## src/rtl/ahb_pkg.sv

```systemverilog
// ahb_pkg: shared AHB-Lite encodings for the arbiter slice.
//   htrans_t    - HTRANS transfer types (IDLE/BUSY/NONSEQ/SEQ)
//   arb_state_t - arbiter ownership states (no owner, master 0, master 1)
package ahb_pkg;

    typedef enum logic [1:0] {
        HTRANS_IDLE   = 2'b00,
        HTRANS_BUSY   = 2'b01,
        HTRANS_NONSEQ = 2'b10,
        HTRANS_SEQ    = 2'b11
    } htrans_t;

    typedef enum logic [1:0] {
        ARB_IDLE = 2'b00,
        ARB_OWN0 = 2'b01,
        ARB_OWN1 = 2'b10
    } arb_state_t;

endpackage

```

## src/rtl/arb_hold_counter.sv

```systemverilog
// arb_hold_counter: saturating 8-bit counter with clear, enable and limit.
//   HCLK   - clock, rising edge
//   HRESET - synchronous active-high reset (count -> 0)
//   clr    - synchronous clear, wins over enable
//   en     - count up by one, stops once count reaches limit
//   limit  - saturation value
//   count  - current count
module arb_hold_counter (
    input  logic       HCLK,
    input  logic       HRESET,
    input  logic       clr,
    input  logic       en,
    input  logic [7:0] limit,
    output logic [7:0] count
);

    always_ff @(posedge HCLK) begin
        if (HRESET || clr)
            count <= '0;
        else if (en && count < limit)
            count <= count + 8'd1;
    end

endmodule

```

## src/rtl/ahblite_arbiter.sv

```systemverilog
// ahblite_arbiter: two-master AHB-Lite bus arbiter (M0 = CPU, M1 = DMA).
//   HCLK      - clock, all state on rising edge
//   HRESET    - synchronous active-high reset
//   HREADY    - bus ready; state only advances when high
//   HTRANS    - transfer type of the current address phase
//   REQ[1:0]  - level-sensitive bus requests
//   LOCK[1:0] - per-master lock request, honoured for the owner only
//   GRANT     - one-hot-or-zero address-phase grant
//   ADDR_SEL  - address-phase master select (0 when no owner)
//   DATA_SEL  - data-phase master select, ADDR_SEL one accepted phase later
//   HMASTLOCK - lock bit of the current owner
// Build option: define ARB_ROUND_ROBIN_EN to resolve simultaneous requests
// in favour of the master that did not own the bus most recently; otherwise
// M0 has fixed priority over M1.
import ahb_pkg::*;

module ahblite_arbiter #(
    parameter int MAX_HOLD = 16
) (
    input  logic       HCLK,
    input  logic       HRESET,
    input  logic       HREADY,
    input  logic [1:0] HTRANS,
    input  logic [1:0] REQ,
    input  logic [1:0] LOCK,
    output logic [1:0] GRANT,
    output logic       ADDR_SEL,
    output logic       DATA_SEL,
    output logic       HMASTLOCK
);

    localparam logic [7:0] HOLD_LIMIT = 8'(MAX_HOLD);
    localparam logic [7:0] HOLD_LAST  = 8'(MAX_HOLD - 1);

    arb_state_t state, state_nxt;
    logic [7:0] hold_cnt;
    logic       rearb, hold_expired, pick1, cnt_clr, cnt_en;

`ifdef ARB_ROUND_ROBIN_EN
    logic last_q, last_eff;
    // The live owner is the most recent owner; in IDLE fall back to the register.
    assign last_eff = (state == ARB_OWN0) ? 1'b0 : (state == ARB_OWN1) ? 1'b1 : last_q;
    always_ff @(posedge HCLK) begin
        last_q <= HRESET ? 1'b1 : last_eff;
    end
`endif

    always_comb begin
        GRANT     = {state == ARB_OWN1, state == ARB_OWN0};
        ADDR_SEL  = (state == ARB_OWN1);
        HMASTLOCK = (state == ARB_OWN0) ? LOCK[0] : (state == ARB_OWN1) ? LOCK[1] : 1'b0;
        rearb     = HREADY && (HTRANS == HTRANS_IDLE || HTRANS == HTRANS_NONSEQ) && !HMASTLOCK;
        // The count covers completed cycles, so this cycle is the MAX_HOLD-th one.
        hold_expired = (hold_cnt >= HOLD_LAST);
`ifdef ARB_ROUND_ROBIN_EN
        pick1 = !last_eff;
`else
        pick1 = 1'b0;
`endif
        // An owner past its hold budget yields to a contending master.
        if (state == ARB_OWN0 && hold_expired)
            pick1 = 1'b1;
        else if (state == ARB_OWN1 && hold_expired)
            pick1 = 1'b0;
        state_nxt = state;
        if (rearb)
            state_nxt = (REQ == 2'b00) ? ARB_IDLE :
                        (REQ == 2'b01) ? ARB_OWN0 :
                        (REQ == 2'b10) ? ARB_OWN1 :
                        pick1 ? ARB_OWN1 : ARB_OWN0;
        cnt_clr = (state_nxt != state) || (state_nxt == ARB_IDLE);
        cnt_en  = HREADY && (state != ARB_IDLE);
    end

    always_ff @(posedge HCLK) begin
        if (HRESET) begin
            state    <= ARB_IDLE;
            DATA_SEL <= 1'b0;
        end else begin
            state <= state_nxt;
            if (HREADY)
                DATA_SEL <= ADDR_SEL;
        end
    end

    arb_hold_counter u_hold (
        .HCLK   (HCLK),
        .HRESET (HRESET),
        .clr    (cnt_clr),
        .en     (cnt_en),
        .limit  (HOLD_LIMIT),
        .count  (hold_cnt)
    );

endmodule

```

## config.mk

```make
export PLATFORM = ihp-sg13g2
export DESIGN_NAME = ahblite_arbiter
export DESIGN_NICKNAME = d
export VERILOG_FILES = /design/src/rtl/ahb_pkg.sv /design/src/rtl/arb_hold_counter.sv /design/src/rtl/ahblite_arbiter.sv
export SDC_FILE = /design/constraint.sdc
export NUM_CORES = 1
export LEC_CHECK = 0
export BUFFER_PORTS_ARGS = -buffer_cell sg13g2_buf_2
export CAP_MARGIN = 15
export CORE_AREA = 18 18 81 84
export CTS_CLUSTER_SIZE = 5
export DETAILED_ROUTE_END_ITERATION = 7
export DIE_AREA = 0 0 99 102
export PLACE_DENSITY = 0.54
export REMOVE_ABC_BUFFERS = 1
export SETUP_SLACK_MARGIN = 0.5
export SYNTH_ARGS = -nofsm -noshare
export SYNTH_HDL_FRONTEND = slang
export SYNTH_SLANG_ARGS = --single-unit
```

## constraint.sdc

```tcl
create_clock -name HCLK -period 1.05 [get_ports HCLK]
set_input_delay 0.21 -clock HCLK [delete_from_list [all_inputs] [get_ports HCLK]]
set_output_delay 0.21 -clock HCLK [all_outputs]
set_load 0.05 [all_outputs]
```

Word level (Yosys, flattened, before mapping)

Index checks and enable logic that the tools add are counted.

Eq/ne operators: 6
Add/sub/neg operators: 1
Reductions and logical operators: 13
Mux-type cells: 8
Magnitude comparators: 2

Operator list:

| kind                  | number |
|---|---|
| $mux W2               | 5 |
| $add A8 B1 Y8 const B | 1 |
| $ge A8 B4 Y1 const B  | 1 |
| $lt A8 B5 Y1 const B  | 1 |
| $eq A2 B2 Y1 const B  | 3 |
| $logic_not A2 Y1      | 3 |
| $logic_and A1 B1 Y1   | 5 |
| $eq A2 B1 Y1 const B  | 2 |
| $logic_or A1 B1 Y1    | 3 |
| $mux W1               | 3 |
| $ne A2 B2 Y1          | 1 |
| $reduce_bool A2 Y1    | 1 |
| $logic_not A1 Y1      | 1 |

Bits in registers: 11
Word-level logic and storage cells: 33

Longest topological paths before layout

Gate-level depths: netlist (run 1).

Depth in word-level cells: 11
Mapped depth: 6
Gate-level depth less buffers: 4

Cells and area by module

From an unflattened synthesis (run 1), not the netlist that was laid out.

Cell total of the unflattened synthesis: 129
Area, all modules: 1698.3 µm²

Modules (own cells, without submodules):

| module           | instances | cells an instance | area an instance (µm²) |
|---|---|---|---|
| arb_hold_counter | 1         | 92                | 1217.5 |
| ahblite_arbiter  | 1         | 37                | 480.8 |

Least setup slack after synthesis (run 1)

Ideal clock, no wire load.

Kind: register -> output
Start point: register state[1]
End point: output GRANT[1]
Arrival time: 935 ps
Path slack: -95 ps
Stages on the path, launching flop included: 5
Cells stage by stage: dfrbpq_1 buf_8 inv_1 nor2_1 buf_1

Word-level cells in the longest chain between the ends: 1

RTL lines:

| what                   | RTL line              | text |
|---|---|---|
| start, declared        | ahblite_arbiter.sv:35 | `arb_state_t state, state_nxt;` |
| start signal, assigned | ahblite_arbiter.sv:80 | `state <= state_nxt;` |
| $eq A2 B2 Y1           | n/a                   |  |
| end, declared          | ahblite_arbiter.sv:26 | `output logic [1:0] GRANT,` |

No other way between the ends.

Final worst setup path (run 1)

Start point: register u_hold.count[6]
End point: register u_hold.count[1]

Word-level cells in the longest chain between the ends: 11
Elaborated cells between the ends (all ways): 14

RTL lines:

| what                                                    | RTL line               | text |
|---|---|---|
| start, declared                                         | arb_hold_counter.sv:14 | `output logic [7:0] count` |
| start signal, assigned                                  | arb_hold_counter.sv:21 | `count <= count + 8'd1;` |
| $ge A8 B4 Y1                                            | ahblite_arbiter.sv:54  | `hold_expired = (hold_cnt >= HOLD_LAST);` |
| $logic_and A1 B1 Y1                                     | ahblite_arbiter.sv:61  | `if (state == ARB_OWN0 && hold_expired)` |
| $mux W1                                                 | ahblite_arbiter.sv:61  |  |
| $mux W2                                                 | ahblite_arbiter.sv:70  | `pick1 ? ARB_OWN1 : ARB_OWN0;` |
| $mux W2                                                 | ahblite_arbiter.sv:69  | `(REQ == 2'b10) ? ARB_OWN1 :` |
| $mux W2                                                 | ahblite_arbiter.sv:68  | `(REQ == 2'b01) ? ARB_OWN0 :` |
| $mux W2                                                 | ahblite_arbiter.sv:67  | `state_nxt = (REQ == 2'b00) ? ARB_IDLE :` |
| $mux W2                                                 | ahblite_arbiter.sv:66  | `if (rearb)` |
| $ne A2 B2 Y1 / $logic_not A2 Y1 (equally long branches) | ahblite_arbiter.sv:71  | `cnt_clr = (state_nxt != state) \|\| (state_nxt == ARB_IDLE);` |
| $logic_or A1 B1 Y1                                      | ahblite_arbiter.sv:71  |  |
| $logic_or A1 B1 Y1                                      | arb_hold_counter.sv:18 | `if (HRESET \|\| clr)` |

Parallel ways exist; a longest one is shown, timed or not.
A chain may end at the register's enable or synchronous reset.

==> summary.md, run 1 <==
| Metric | Value |
|---|---|
| Router iterations before antenna repair | 4 |
| N_taps | 0 |
| CTS Buf Count | 3 |
| Min-Delay Path Class | primary input to register |
| Seq/Total Area, Yosys | 0.434 |
| Share of layout cells above drive strength 1 | 0.339 |
| Synth-to-layout area growth | 45.4% |
| Die Height | approximately 100 um |
| GRT Overall Usage | 0.0381 |
| Leakage | roughly 150 nW |
| I/O Buffers | 12 |
| CTS sink cnt | 11 |
| Final Util | 0.451 |
| Final Hold Fails | 0 |
| Core Region | 4010 um2 |
| # DRC | 0 |
| Fin crit share | 0.973 |
| Setup Skew | slightly below 0.007 ns |
| Skew-Pair Late Insertion Delay | roughly 0.17 ns |
| Gpl congestion | between 0.4 and 0.5 |
| Vias | 702 |
| GR Overflow Total | 0 |
| 1st-iter DRT viols | 57 |
| I/O pin count | 14 |
| Slew Viols, Final | 0 |
| WS Path Type | register to register |
| Pins over their fanout limit | 0 |
| Slew HR | 0.891 |
| Metal2 wire length | about 1400 um |
| Synthesized area per cell | between 15 and 20 um2 |
| Vias in the first global route | 726 |
| Diodes inserted | 0 |
| Nets@finish | between 100 and 150 |
| Mean routed wirelength per cell | slightly above 20 um |
| Post-Synthesis Cells | 79 |
| Crit path DAT | approximately 1.1 ns |
| Highest routed layer | Metal5 |
| FF+latch count, synth | 11 |
| RSZ-0062 raised after global routing | true |
| Largest net degree at the start of global routing | 9 |
| Max cap viols | 0 |
| Critical path peak fanout | 8 |
| Design area | between 1500 and 2000 um2 |
| Worst Max-Slew Pin Slew | between 0.2 and 0.3 ns |
| Routed Antenna Nets | 0 |
| Total Routed Length | approximately 2600 um |
| Global-route wire length before repair | ~4300 um |
| Area after DPL | ~1500 um2 |
| PnR worst setup slack | about 0.028 ns |
| Initial Util | 0.310 |
| Power density over cell area | ~460 nW/um2 |
| Antenna violations before repair | 0 |
| Root Buffer Master | buf_2 |
| CTS Buffer Depth | 2 |
| TritonCTS clock tree | built |
| Max Clk Rate | 978 MHz |
| Critical path capture point type | register |
| Pre-CTS setup slack | -0.0253 ns |
| Post-DP HPWL | 1800 um |
| Die area | about 10000 um2 |
| Min cycle time layout | ~1 ns |
| H-tree depth | 1 |
| WP data required | between 1 and 1.5 ns |
| Synth unique cells | 26 |
| Clock transition at the registers of the reported paths | ~0.070 ns |
| Final setup violation count | 0 |
| Metal3 routed WL | approximately 1100 um |
| Placement row count | 17 |
| Die width | 99 um |
| Metal4 WL | 36 um |
| Crit start category | register |
| Outcome | finished, final reports clean |
| Post-Syn Area | ~1200 um2 |
| Via density | 5.53 |
| Synth warn | 1 |
| Max rail drop VDD | approximately 4.5 mV |
-- cell usage after synthesis (all sizes together) --
library cell	number	area [um2]
a21oi	6	54.4
or3	1	12.7
nor3	4	43.5
a221oi	1	14.5
buf	5	83.5
nand2b	1	9.07
o21ai	3	27.2
nand3b	4	50.8
nor2b	3	27.2
or4	1	14.5
a21o	1	12.7
nand2	4	29.0
nor2	4	29.0
a22oi	1	10.8
tiehi	1	7.26
and2	1	9.07
inv	8	43.5
xnor2	4	58.1
nand3	1	9.07
nor4	10	109
dfrbpq	11	539
nand4	3	32.7
and4	1	16.3
-- through the flow --
stage                     instances  power (mW)  hold slack [ns]  setup TNS (ns)
after detailed placement        112       0.662            0.334         -0.0414
after global routing            127       0.859            0.179          -0.358
after floorplan                  84       0.621            0.263          -0.412
after global placement          112       0.661            0.337               0
final                           127       0.827            0.184               0
after CTS                       123       0.824            0.182               0
-- power breakdown --
group,switching [mW],internal (mW),total (mW)
Sequential,0.00291,0.567,0.570
Combinational,0.0576,0.0468,0.104
Clock,0.0924,0.0601,0.153
-- worst max-delay path, stage by stage, from the launching register on --
cell	delay (ns)
dfrbpq_1	0.19
or4_1	0.24
buf_1	0.10
nor3_2	0.09
nor3_2	0.06
buf_8	0.09
nor4_1	0.12
-- path summary, 6_finish.rpt --
kind / start / endpoint / slack [ns] / depth (start not counted)
max: u_hold.count[6] / u_hold.count[1] / 0.03 / 6
min: HRESET / state[1] / 0.18 / 2
max reg2reg: u_hold.count[6] / u_hold.count[1] / 0.03 / 6
min reg2reg: u_hold.count[5] / u_hold.count[5] / 0.36 / 3
-- sequential cells by signal, indices dropped and copies added (netlist names) --
| signal | flops |
|---|---|
| u_hold.count | 8 |
| DATA_SEL | 1 |
| state | 2 |
-- area by class of cell --
class,count,area [um2]
clock buffers,3,27.2
clock inverters,1,5.44
fillers,257,2200
inverters,8,43.5
multi-input cells,54,673
flip-flops and latches,11,544
tie cells,11,79.8
repair buffers,39,434
-- repair_timing --
item,in CTS,in global routing
setup endpoints to repair,16,16
hold buffers,0,0
gates resized for setup,23,8
pin swaps,9,2
setup buffers,7,4
-- metal layers --
layer | track usage | up-vias
Metal5 | 0 | -
Metal4 | 0 | 2
Metal3 | 0.0598 | 13
Metal2 | 0.0959 | 311
Metal1 | - | 376
-- cell usage in the layout (no fill, tap or decap), drive strengths merged --
cell    netlist  layout
a21o          1       1
a21oi         6       6
a221oi        1       1
a22oi         1       1
and2          1       1
and4          1       1
buf           5      42
dfrbpq       11      11
inv           8       9
nand2         4       4
nand2b        1       1
nand3         1       1
nand3b        4       4
nand4         3       3
nor2          4       4
nor2b         3       3
nor3          4       4
nor4         10      10
o21ai         3       3
or3           1       1
or4           1       1
tiehi         1      11
xnor2         4       4
-- kinds of logic (layout without fill, tap and decap cells) --
family / count (synthesis) / in the layout / share of synthesized area
and+or+nand+nor: 38 / 38 / 0.315
buffers and inverters: 13 / 51 / 0.102
AOI/OAI and AO/OA: 12 / 12 / 0.0963
DFF: 11 / 11 / 0.434
xor gates and xnor gates: 4 / 4 / 0.0467
other: 1 / 11 / 0.00584
(Power assumes the default switching activity.)
==> run 2, diff against run 1 <==
--- a/config.mk
+++ b/config.mk
@@ -5,13 +5,15 @@
 export SDC_FILE = /design/constraint.sdc
 export NUM_CORES = 1
 export LEC_CHECK = 0
+export ABC_AREA = 1
 export BUFFER_PORTS_ARGS = -buffer_cell sg13g2_buf_2
 export CAP_MARGIN = 15
 export CORE_AREA = 18 18 81 84
 export CTS_CLUSTER_SIZE = 5
 export DETAILED_ROUTE_END_ITERATION = 7
 export DIE_AREA = 0 0 99 102
-export PLACE_DENSITY = 0.54
+export GPL_TIMING_DRIVEN = 0
+export PLACE_DENSITY = 0.51
 export REMOVE_ABC_BUFFERS = 1
 export SETUP_SLACK_MARGIN = 0.5
 export SYNTH_ARGS = -nofsm -noshare
==> run 2 against run 1 <==
Compared with the run above:
- the run now ends with setup timing unresolved
- first-iteration DRC count down 26%
- global-route usage decreased by 0.62 points
- core utilization decreased by 5.9 points
- critical endpoint is now state[0]
==> summary.md, run 2 <==
| Metric | Value |
|---|---|
| Min-Delay Path Class | primary input to register (unchanged) |
| Metal2 wire length | 1170 um (was 1440 um) |
| Sequential group share of total power | 0.700 (was 0.689) |
| Worst Hold End | state[1] (unchanged) |
| Largest Register | u_hold.count (unchanged) |
| RSZ-0062 raised after global routing | true (unchanged) |
| FF+latch count, synth | 11 (unchanged) |
| Nets@finish | 135 (was 137) |
| CTS sink cnt | 11 (unchanged) |
| R2r setup slk | -0.15 ns (was 0.03 ns) |
| 1st-iter DRT viols | 42 (was 57) |
| Share of layout cells above drive strength 1 | 0.272 (was 0.339) |
| N_taps | 0 (unchanged) |
| Metal4 WL | 33 um (was 36 um) |
| Pins over their fanout limit | 0 (unchanged) |
| Placement row count | 17 (unchanged) |
| Hold depth | 2 (unchanged) |
| Outcome | complete, but fails checks (was finished, final reports clean) |
| CTS Buf Count | 3 (unchanged) |
| Synth warn | 1 (unchanged) |
| Top cells by area, synth | dfrbpq_1 (48%), nand2_1 (13%), nor2b_1 (8.0%), nor2_1 (7.7%), a21oi_1 (5.6%) (was dfrbpq_1 (43%), nor4_1 (8.8%), xnor2_1 (4.7%), a21oi_1 (4.4%), nand3b_1 (4.1%)) |
| WP data required | 1.10 ns (was 1.08 ns) |
| PnR worst setup slack | -0.154 ns (was 0.0279 ns) |
| Routed Antenna Nets | 0 (unchanged) |
| Antenna violations before repair | 0 (unchanged) |
| Max cap viols | 0 (unchanged) |
| GR Overflow Total | 0 (unchanged) |
| Commonest cells in the netlist | nand2_1 (21), nor2_1 (12), dfrbpq_1 (11) (was dfrbpq_1 (11), nor4_1 (10), inv_1 (8)) |
| Most frequent cells in the layout | nand2_1 (17), buf_1 (14), tiehi (11), buf_2 (11), inv_1 (10) (was buf_2 (16), buf_1 (16), tiehi (11), inv_1 (9), dfrbpq_1 (8)) |
| Highest routed layer | Metal4 (was Metal5) |
| Failing checks | setup timing |
| Vias in the first global route | 595 (was 726) |
| CTS Buffer Depth | 2 (unchanged) |
| Fin crit share | 1.15 (was 0.973) |
| Worst Max-Slew Pin Slew | 0.148 ns (was 0.274 ns) |
| Hold Crit Start | HRESET (unchanged) |
| Most common cell in the netlist | nand2_1 (was dfrbpq_1) |
| Global-route wire length before repair | 3510 um (was 4310 um) |
| Gpl congestion | 0.436 (was 0.437) |
| Slew HR | 0.941 (was 0.891) |
| Crit path DAT | 1.26 ns (was 1.05 ns) |
| NetSw | 0.147 mW (was 0.153 mW) |
| Synth unique cells | 16 (was 26) |
| Int Pwr | 0.670 mW (was 0.674 mW) |
| Max rail drop VDD | 3.50 mV (was 4.52 mV) |
| Root Buffer Master | buf_2 (unchanged) |
| TritonCTS clock tree | built (unchanged) |
| Core Region | 4010 um2 (unchanged) |
| Metal3 routed WL | 893 um (was 1130 um) |
| Most common flop cell mapped by yosys | dfrbpq_1 (unchanged) |
| Final Hold Fails | 0 (unchanged) |
| Final TNS setup | -0.856 ns (was 0 ns) |
| Die width | 99 um (unchanged) |
| I/O pin count | 14 (unchanged) |
| Hold slack | 0.175 ns (was 0.184 ns) |
| Die Height | 102 um (unchanged) |
| Via density | 4.71 (was 5.53) |
| # DRC | 0 (unchanged) |
| Mean routed wirelength per cell | 16.8 um (was 20.6 um) |
| Die area | 10100 um2 (unchanged) |
| Largest net degree at the start of global routing | 9 (unchanged) |
| Leading cell type in the layout, fill and taps excluded | nand2_1 |
| Vias | 589 (was 702) |
| Min cycle time layout | 1.20 ns (was 1.02 ns) |
| Seq/Total Area, Yosys | 0.475 (was 0.434) |
| WS Path Type | register to register (unchanged) |
| Leakage | 157 nW (was 146 nW) |
| Synth-to-layout area growth | 38.4% (was 45.4%) |
| Router iterations before antenna repair | 4 (unchanged) |
| Cell taking the most area after synthesis | dfrbpq_1 (unchanged) |
| Combinational fraction of design power | 0.116 (was 0.126) |
| Diodes inserted | 0 (unchanged) |
| Largest register FFs | 8 (unchanged) |
| Setup Skew | 0.00181 ns (was 0.00681 ns) |
| Critical path capture point type | register (unchanged) |
| Multi-input logic area | 555 um2 (was 673 um2) |
| Clk pwr share | 0.184 (was 0.185) |
| Sw Ratio | 0.179 (was 0.185) |
| Final setup violation count | 9 (was 0) |
| Max Clk Rate | 830 MHz (was 978 MHz) |
| Crit start category | register (unchanged) |
| H-tree depth | 1 (unchanged) |
| Synthesized area per cell | 13.3 um2 (was 15.7 um2) |
| Clock transition at the registers of the reported paths | 0.07 ns (about the same) |
| Total Routed Length | 2100 um (was 2620 um) |
| Critical path peak fanout | 5 (was 8) |
| Post-synth top area share | 0.475 (was 0.434) |
| R2r worst-path depth | 11 (was 6) |
| Reg2reg start | state[0] (was u_hold.count[6]) |
| Post-Syn Area | 1130 um2 (was 1240 um2) |
| Post-Synthesis Cells | 85 (was 79) |
| I/O Buffers | 12 (unchanged) |
| GRT Overall Usage | 0.0319 (was 0.0381) |
| Skew-Pair Late Insertion Delay | 0.17 ns (about the same) |
| Initial Util | 0.283 (was 0.310) |
| Power density over cell area | 521 nW/um2 (was 458 nW/um2) |
| Reg2reg end | state[0] (was u_hold.count[1]) |
| Slew Viols, Final | 0 (unchanged) |
| Post-DP HPWL | 1450 um (was 1800 um) |
| Regs by FF count | u_hold.count (8), state (2), DATA_SEL (1) (unchanged) |
| Sequential Area | 543 um2 (was 544 um2) |
| Fill cells | 277 (was 257) |
==> run 2: cell count changes in the layout (fill, tap and decap cells not counted), sizes merged, moves of 4 or more <==
cell / previous run / this run
nor4: 10 / 0
nor3: 4 / 0
nor2b: 3 / 10
buf: 42 / 30
nand3b: 4 / 0
nor2: 4 / 14
nand2: 4 / 23
==> run 2: how the worst max path moves through the flow <==
| stage | start | depth (start not counted) | slack [ns] | to |
|---|---|---|---|---|
| 2_1_floorplan | state[1] | 10 | -0.21 | u_hold.count[0] |
| 3_5_place_dp | HREADY | 11 | -0.21 | u_hold.count[2] |
| 6_report | state[0] | 11 | -0.15 | state[0] |
| 3_3_place_gp | HREADY | 11 | -0.18 | u_hold.count[5] |
| 5_1_grt | state[1] | 12 | -0.27 | state[0] |
| 4_1_cts | state[1] | 11 | -0.08 | u_hold.count[2] |
==> run 2: cell families (layout without fill, tap and decap cells) <==
family,count (synthesis),count (layout),share of synthesized area
compound gates,9,9,0.0752
other cells,1,11,0.00640
simple gates,50,50,0.354
xor+xnor,2,2,0.0256
flops,11,11,0.475
buf+inv,12,42,0.0640
==> run 2: repair_timing <==
item	CTS	global route
hold buffers	0	0
setup buffers	15	0
setup endpoints to repair	16	16
gates cloned	0	0
resized for setup	18	6
pin swaps	5	5
==> run 2: metrics by stage <==
stage	utilization	instances	power (mW)	worst slack, ns	instance area [um2]
5_1_grt	0.391	125	0.852	-0.267	1570
3_5_place_dp	0.326	106	0.647	-0.208	1310
2_1_floorplan	-	94	0.625	-0.214	1200
3_3_place_gp	0.326	106	0.647	-0.182	1310
4_1_cts	0.385	125	0.817	-0.0776	1540
6_report	0.391	125	0.817	-0.154	1570
==> run 2: per-layer routing <==
metal   global-route usage  up-vias
Metal1                   -      337
Metal2              0.0818      242
Metal3              0.0491       10
Metal4                   0        0
Metal5                   0        -
==> run 2: final cells by class <==
type,instances,area share
clock buffers,3,0.0173
clock inverters,1,0.00347
repair buffers,27,0.186
multi-input cells,61,0.354
inverters,11,0.0428
tie cells,11,0.0509
flip-flops and latches,11,0.346
==> run 2: power by group through the flow <==
stage | Combinational [mW] | Clock, mW | Sequential [mW]
finish | 0.0950 | 0.150 | 0.572
global route | 0.104 | 0.178 | 0.570
CTS | 0.0876 | 0.158 | 0.571
detailed placement | 0.0656 | 0 | 0.582
global placement | 0.0652 | 0 | 0.582
floorplan | 0.0407 | 0 | 0.584
==> run 2: critical path: stages (launching register included) <==
cell,delay [ns]
dfrbpq_2,0.23
nor2_2,0.05
nand2_2,0.04
nand3_1,0.14
nor2_2,0.14
nand2_2,0.09
buf_1,0.08
buf_1,0.07
buf_1,0.07
buf_1,0.07
buf_1,0.07
a21oi_2,0.05
